[config.mk]
export PLATFORM = asap7
export DESIGN_NAME = bin2bcd_seq
export DESIGN_NICKNAME = d
export VERILOG_FILES = /design/src/rtl/bin2bcd_seq.sv
export SDC_FILE = /design/constraint.sdc
export NUM_CORES = 1
export LEC_CHECK = 0
export ABC_AREA = 1
export BUFFER_PORTS_ARGS = -buffer_cell BUFx2_ASAP7_75t_R
export CAP_MARGIN = 20
export CORE_MARGIN = 1
export CORE_UTILIZATION = 40
export CORNER = WC
export CTS_BUF_LIST = BUFx4_ASAP7_75t_R
export CTS_CLUSTER_SIZE = 30
export DETAILED_ROUTE_END_ITERATION = 8
export PLACE_DENSITY = 0.67
export SLEW_MARGIN = 20
export SYNTH_ARGS = -nofsm -noshare
export SYNTH_HDL_FRONTEND = slang
export SYNTH_SLANG_ARGS = --single-unit
[constraint.sdc]
# times in ps, capacitances in fF
create_clock -name clk -period 320 [get_ports clk]
set_input_delay 32 -clock clk [delete_from_list [all_inputs] [get_ports clk]]
set_output_delay 32 -clock clk [all_outputs]
set_load 2 [all_outputs]
[src/rtl/bin2bcd_seq.sv]
// bin2bcd_seq: sequential binary-to-BCD converter (shift-add-3 / double-dabble).
// The converter takes one value through a valid/ready handshake. It runs IN_W
// shift cycles, then holds the packed BCD result until the consumer accepts it.
// Inputs >= 10^DIGITS are flagged on ovf and give bcd = 0.
// Optional feature macro: BIN2BCD_BLANK_EN enables the leading-zero blank mask.
// When the macro is undefined, blank is tied to zero.
module bin2bcd_seq #(
  parameter int IN_W   = 7,
  parameter int DIGITS = 2
) (
  input  logic                  clk,
  input  logic                  rst,
  input  logic                  in_valid,
  output logic                  in_ready,
  input  logic [IN_W-1:0]       bin,
  output logic                  out_valid,
  input  logic                  out_ready,
  output logic [4*DIGITS-1:0]   bcd,
  output logic                  ovf,
  output logic [DIGITS-1:0]     blank
);

  localparam int BCD_W  = 4 * DIGITS;
  localparam int WORK_W = BCD_W + IN_W;
  localparam int CNT_W  = $clog2(IN_W + 1);

  // 10^n evaluated at elaboration; 10^8 still fits in 32 bits
  function automatic logic [31:0] pow10(input int n);
    logic [31:0] p;
    p = 32'd1;
    for (int k = 0; k < n; k++) p = p * 32'd10;
    return p;
  endfunction

  localparam logic [31:0] LIMIT = pow10(DIGITS);
  // When every IN_W-bit value fits in the digits, overflow can never happen
  localparam logic OVF_POSSIBLE = ((32'd1 << IN_W) > LIMIT);

  typedef enum logic [1:0] {S_IDLE, S_SHIFT, S_DONE} state_t;

  state_t               r_state;
  logic [WORK_W-1:0]    r_work;
  logic [CNT_W-1:0]     r_cnt;
  logic                 r_ovf_lat;
  logic                 r_out_valid;
  logic [BCD_W-1:0]     r_bcd;
  logic                 r_ovf;

  logic [WORK_W-1:0]    w_adj;
  logic [WORK_W-1:0]    w_next;
  logic [BCD_W-1:0]     w_res;
  logic                 w_ovf_in;
  logic                 w_last;

  assign in_ready  = (r_state == S_IDLE);
  assign out_valid = r_out_valid;
  assign bcd       = r_bcd;
  assign ovf       = r_ovf;

  assign w_ovf_in = OVF_POSSIBLE && (32'(bin) >= LIMIT);
  assign w_last   = (r_state == S_SHIFT) && (r_cnt == CNT_W'(IN_W - 1));
  // The result is taken from the post-shift value so that it is ready on the last shift edge
  assign w_res    = r_ovf_lat ? '0 : w_next[WORK_W-1 -: BCD_W];

  // Add 3 to every BCD nibble >= 5 (all in parallel), then shift the register left by one
  always_comb begin
    w_adj = r_work;
    for (int d = 0; d < DIGITS; d++) begin
      if (r_work[IN_W + 4*d +: 4] >= 4'd5)
        w_adj[IN_W + 4*d +: 4] = r_work[IN_W + 4*d +: 4] + 4'd3;
    end
    w_next = w_adj << 1;
  end

  // Control FSM with the working register, the shift counter and the registered result
  always_ff @(posedge clk or posedge rst) begin
    if (rst) begin
      r_state     <= S_IDLE;
      r_work      <= '0;
      r_cnt       <= '0;
      r_ovf_lat   <= 1'b0;
      r_out_valid <= 1'b0;
      r_bcd       <= '0;
      r_ovf       <= 1'b0;
    end else begin
      case (r_state)
        S_IDLE: begin
          if (in_valid) begin
            r_work    <= {{BCD_W{1'b0}}, bin};
            r_cnt     <= '0;
            r_ovf_lat <= w_ovf_in;
            r_state   <= S_SHIFT;
          end
        end
        S_SHIFT: begin
          r_work <= w_next;
          r_cnt  <= r_cnt + CNT_W'(1);
          if (w_last) begin
            r_state     <= S_DONE;
            r_out_valid <= 1'b1;
            r_bcd       <= w_res;
            r_ovf       <= r_ovf_lat;
          end
        end
        S_DONE: begin
          if (out_ready) begin
            r_state     <= S_IDLE;
            r_out_valid <= 1'b0;
          end
        end
        default: r_state <= S_IDLE;
      endcase
    end
  end

`ifdef BIN2BCD_BLANK_EN
  logic [DIGITS-1:0] r_blank;
  logic [DIGITS-1:0] w_blank_next;
  logic              w_zero_run;

  // Blank digit i when it and every digit above it are zero. Units are never blanked, and nothing is blanked on overflow
  always_comb begin
    w_zero_run   = 1'b1;
    w_blank_next = '0;
    for (int i = DIGITS - 1; i > 0; i--) begin
      w_zero_run      = w_zero_run && (w_res[4*i +: 4] == 4'd0);
      w_blank_next[i] = w_zero_run && !r_ovf_lat;
    end
  end

  // Blank mask is registered together with bcd on the final shift edge
  always_ff @(posedge clk or posedge rst) begin
    if (rst)         r_blank <= '0;
    else if (w_last) r_blank <= w_blank_next;
  end

  assign blank = r_blank;
`else
  assign blank = '0;
`endif

endmodule
==> impl_metrics.ini <==
[drt]
routedWlPerCell_microns = 1.32
drc = 0
wirelength_microns = 397
drt-pass1-iter-count = 2
viasPerCell = 5.49
drtIter0Drc = 14
antenna_left = 0
vias = 1653

[clock_network]
cts.path.max_buffers = 2
cts_tree = built
cts.reportedPaths.clkPinSlew_ps = 28
clk_latency_ps = 76
clock-sinks = 31
cts_max_level = 2
cts-root-buf = BUFx4
numCtsBuffers = 5

[synth]
yosysTopAreaCell = DFFASRHQNx1
ys_seq_elements = 31
ys_warn_count = 1
netlist_instances = 178
synth_top_area_share_pct = 46.0
syn_area_sq_um = 25.6
synth_area_per_cell_sq_um = 0.144
seq_area_frac_synth_pct = 46.0
ys_top_cells_by_area = DFFASRHQNx1, OAI21x1, NAND2x1
synth_cell_types = 26

[placed_design]
post-place-ws_ps = 12.0
place_hpwl_microns = 306
gp_congestion = 0.512
dp_cells = 288
portBuffers = 21

[global_routing]
grt_overflow = 0
first_global_vias = 1539
grt_pass1_wl_microns = 678
track_usage_pct = 5.32
grt_max_degree = 32

[critical_path]
r2r-start = r_state[1]$_DFFE_PP0P_
startpoint_type = register
r2r_cells = 5
worst_ep_arrival_time_ps = 361
required_ps = 369
r2r_setup_slack_ps = 7
reg2reg_to = ovf$_DFFE_PP0P_
cp_max_fo = 8
crit_type = reg -> reg
end_kind = register

[timing]
max_slew.worst_pin.slew_ps = 211
finClkSkew_ps = 3.94
final_hold_viol_count = 0
period_share_pct = 97.8
layout_min_cycle_time_ps = 313
fmax_mhz = 3200
setup_ws_ps = 7.14
finalSetupViolations = 0
holdWs_ps = 8.28
rsz0062_at_grt = yes
slew_headroom_pct = 34.0
slew_violations = 0

[floorplan]
core_sq_um = 62.2
initial_core_util_pct = 41.1
die_w_microns = 9.99
ios = 24
die_h_microns = 9.99
die-area_sq_um = 99.9
fp-row-count = 29

[cells_and_area]
instances_no_fill = 301
layout_common_cells = DFFASRHQNx1, TIEHIx1, OAI21x1
layout-drive-gt1-share_pct = 25.1
area_growth_pct = 21.5
fin_nets = 255
nFillCells = 339
num_antenna_cells = 0

[power]
powerDensity_nw_per_um2 = 16500
leakagePower_nw = 277
ir_worst_vdd_v = 0.00410

[job]
max-cap-violations = 0

[min_path]
hold_path_class = in -> async

[outcome]
status = complete, no violations
worst max path at each step:
| stage | start | depth (start not counted) | to | slack, ps |
|---|---|---|---|---|
| 3_5_place_dp | r_state[1]$_DFFE_PP0P_ | 5 | r_cnt[1]$_DFFE_PP0P_ | 12 |
| 5_1_grt | r_state[1]$_DFFE_PP0P_ | 5 | ovf$_DFFE_PP0P_ | -0.9 |
| 6_report | r_state[1]$_DFFE_PP0P_ | 5 | ovf$_DFFE_PP0P_ | 7 |
| 3_3_place_gp | r_state[0]$_DFFE_PP0P_ | 5 | ovf$_DFFE_PP0P_ | 16 |
| 2_1_floorplan | r_state[1]$_DFFE_PP0P_ | 4 | ovf$_DFFE_PP0P_ | 9 |
| 4_1_cts | r_state[1]$_DFFE_PP0P_ | 5 | ovf$_DFFE_PP0P_ | 2 |
layer usage:
layer,part of all wire (%),wire (microns),GRT usage (%),vias up
M7,0,0,0,-
M6,0,0,0,0
M5,4.5,18,2.14,0
M4,6.3,25,1.77,20
M3,50,199,10.3,66
M2,39,153,11.8,913
M1,-,-,-,654
worst max-delay path: stages (launching register included):
cell         delay (ps)
DFFASRHQNx1          97
BUFx3                39
NAND2x2              24
INVx2                31
NAND3x2              51
AND2x2               42
cells by family (layout without fill, tap and decap cells):
family                    Yosys count  count (layout)  share of synthesized area, %
and+or+nand+nor                    45              45                          16.9
DFF                                31              31                          46.0
AOI/OAI and AO/OA                  56              56                          24.1
buffers and inverters              40              74                          10.2
xor gates and xnor gates            4               4                          2.51
other                               2              33                         0.342
synth_stat cells:
| cell | count |
|---|---|
| OR3x1 | 2 |
| NAND3x2 | 1 |
| NOR2x1 | 10 |
| BUFx12f | 2 |
| AO22x1 | 1 |
| BUFx3 | 1 |
| INVx3 | 2 |
| OAI21x1 | 28 |
| NAND2x1 | 23 |
| AOI21x1 | 6 |
| DFFASRHQNx1 | 31 |
| OA21x2 | 2 |
| AO21x2 | 1 |
| INVx1 | 28 |
| TIELOx1 | 1 |
| OAI22x1 | 3 |
| XOR2x2 | 4 |
| AND2x2 | 4 |
| INVx2 | 2 |
| BUFx2 | 3 |
| NAND2x2 | 1 |
| AND3x1 | 3 |
| TIEHIx1 | 1 |
| AND3x4 | 1 |
| BUFx6f | 2 |
| AO21x1 | 15 |
where the power goes:
part	internal (mW)	total (mW)	switching [mW]
Sequential	0.142	0.175	0.0323
Combinational	0.126	0.285	0.158
Clock	0.0264	0.0536	0.0272
timing repair:
| action | CTS | global route |
|---|---|---|
| setup buffers | 2 | 4 |
| pin swaps | 0 | 1 |
| hold buffers | 1 | 0 |
| endpoints found under the setup margin | 1 | 4 |
| resized for setup | 1 | 1 |
| hold endpoints to repair | 1 | 0 |
registers in the layout, indices dropped and copies added, names as in the netlist:
register	flops
r_state	2
out_valid	1
r_cnt	3
ovf	1
bcd	8
r_work	15
r_ovf_lat	1
layout make-up:
type                            instances  area [sq um]  area share (%)
Clock buffer                            6         0.612            1.97
Inverter                               32          1.50            4.84
Multi-Input combinational cell        105          11.1            35.8
Sequential cell                        31          11.8            37.8
Tap cell                               58          1.69            5.45
Tie cell                               33          1.44            4.65
Timing Repair Buffer                   36          2.95            9.48
through the flow:
stage / utilization, % / power, mW / setup TNS, ps / area (sq um)
final: 50.0 / 0.513 / 0 / 31.1
after global routing: 50.0 / 0.538 / -0.872 / 31.1
after CTS: 49.4 / 0.510 / 0 / 30.7
after detailed placement: 48.0 / 0.453 / 0 / 29.8
after global placement: 48.0 / 0.451 / 0 / 29.8
after floorplan: - / 0.418 / 0 / 26.9
Power figures use the tool's default switching activity.
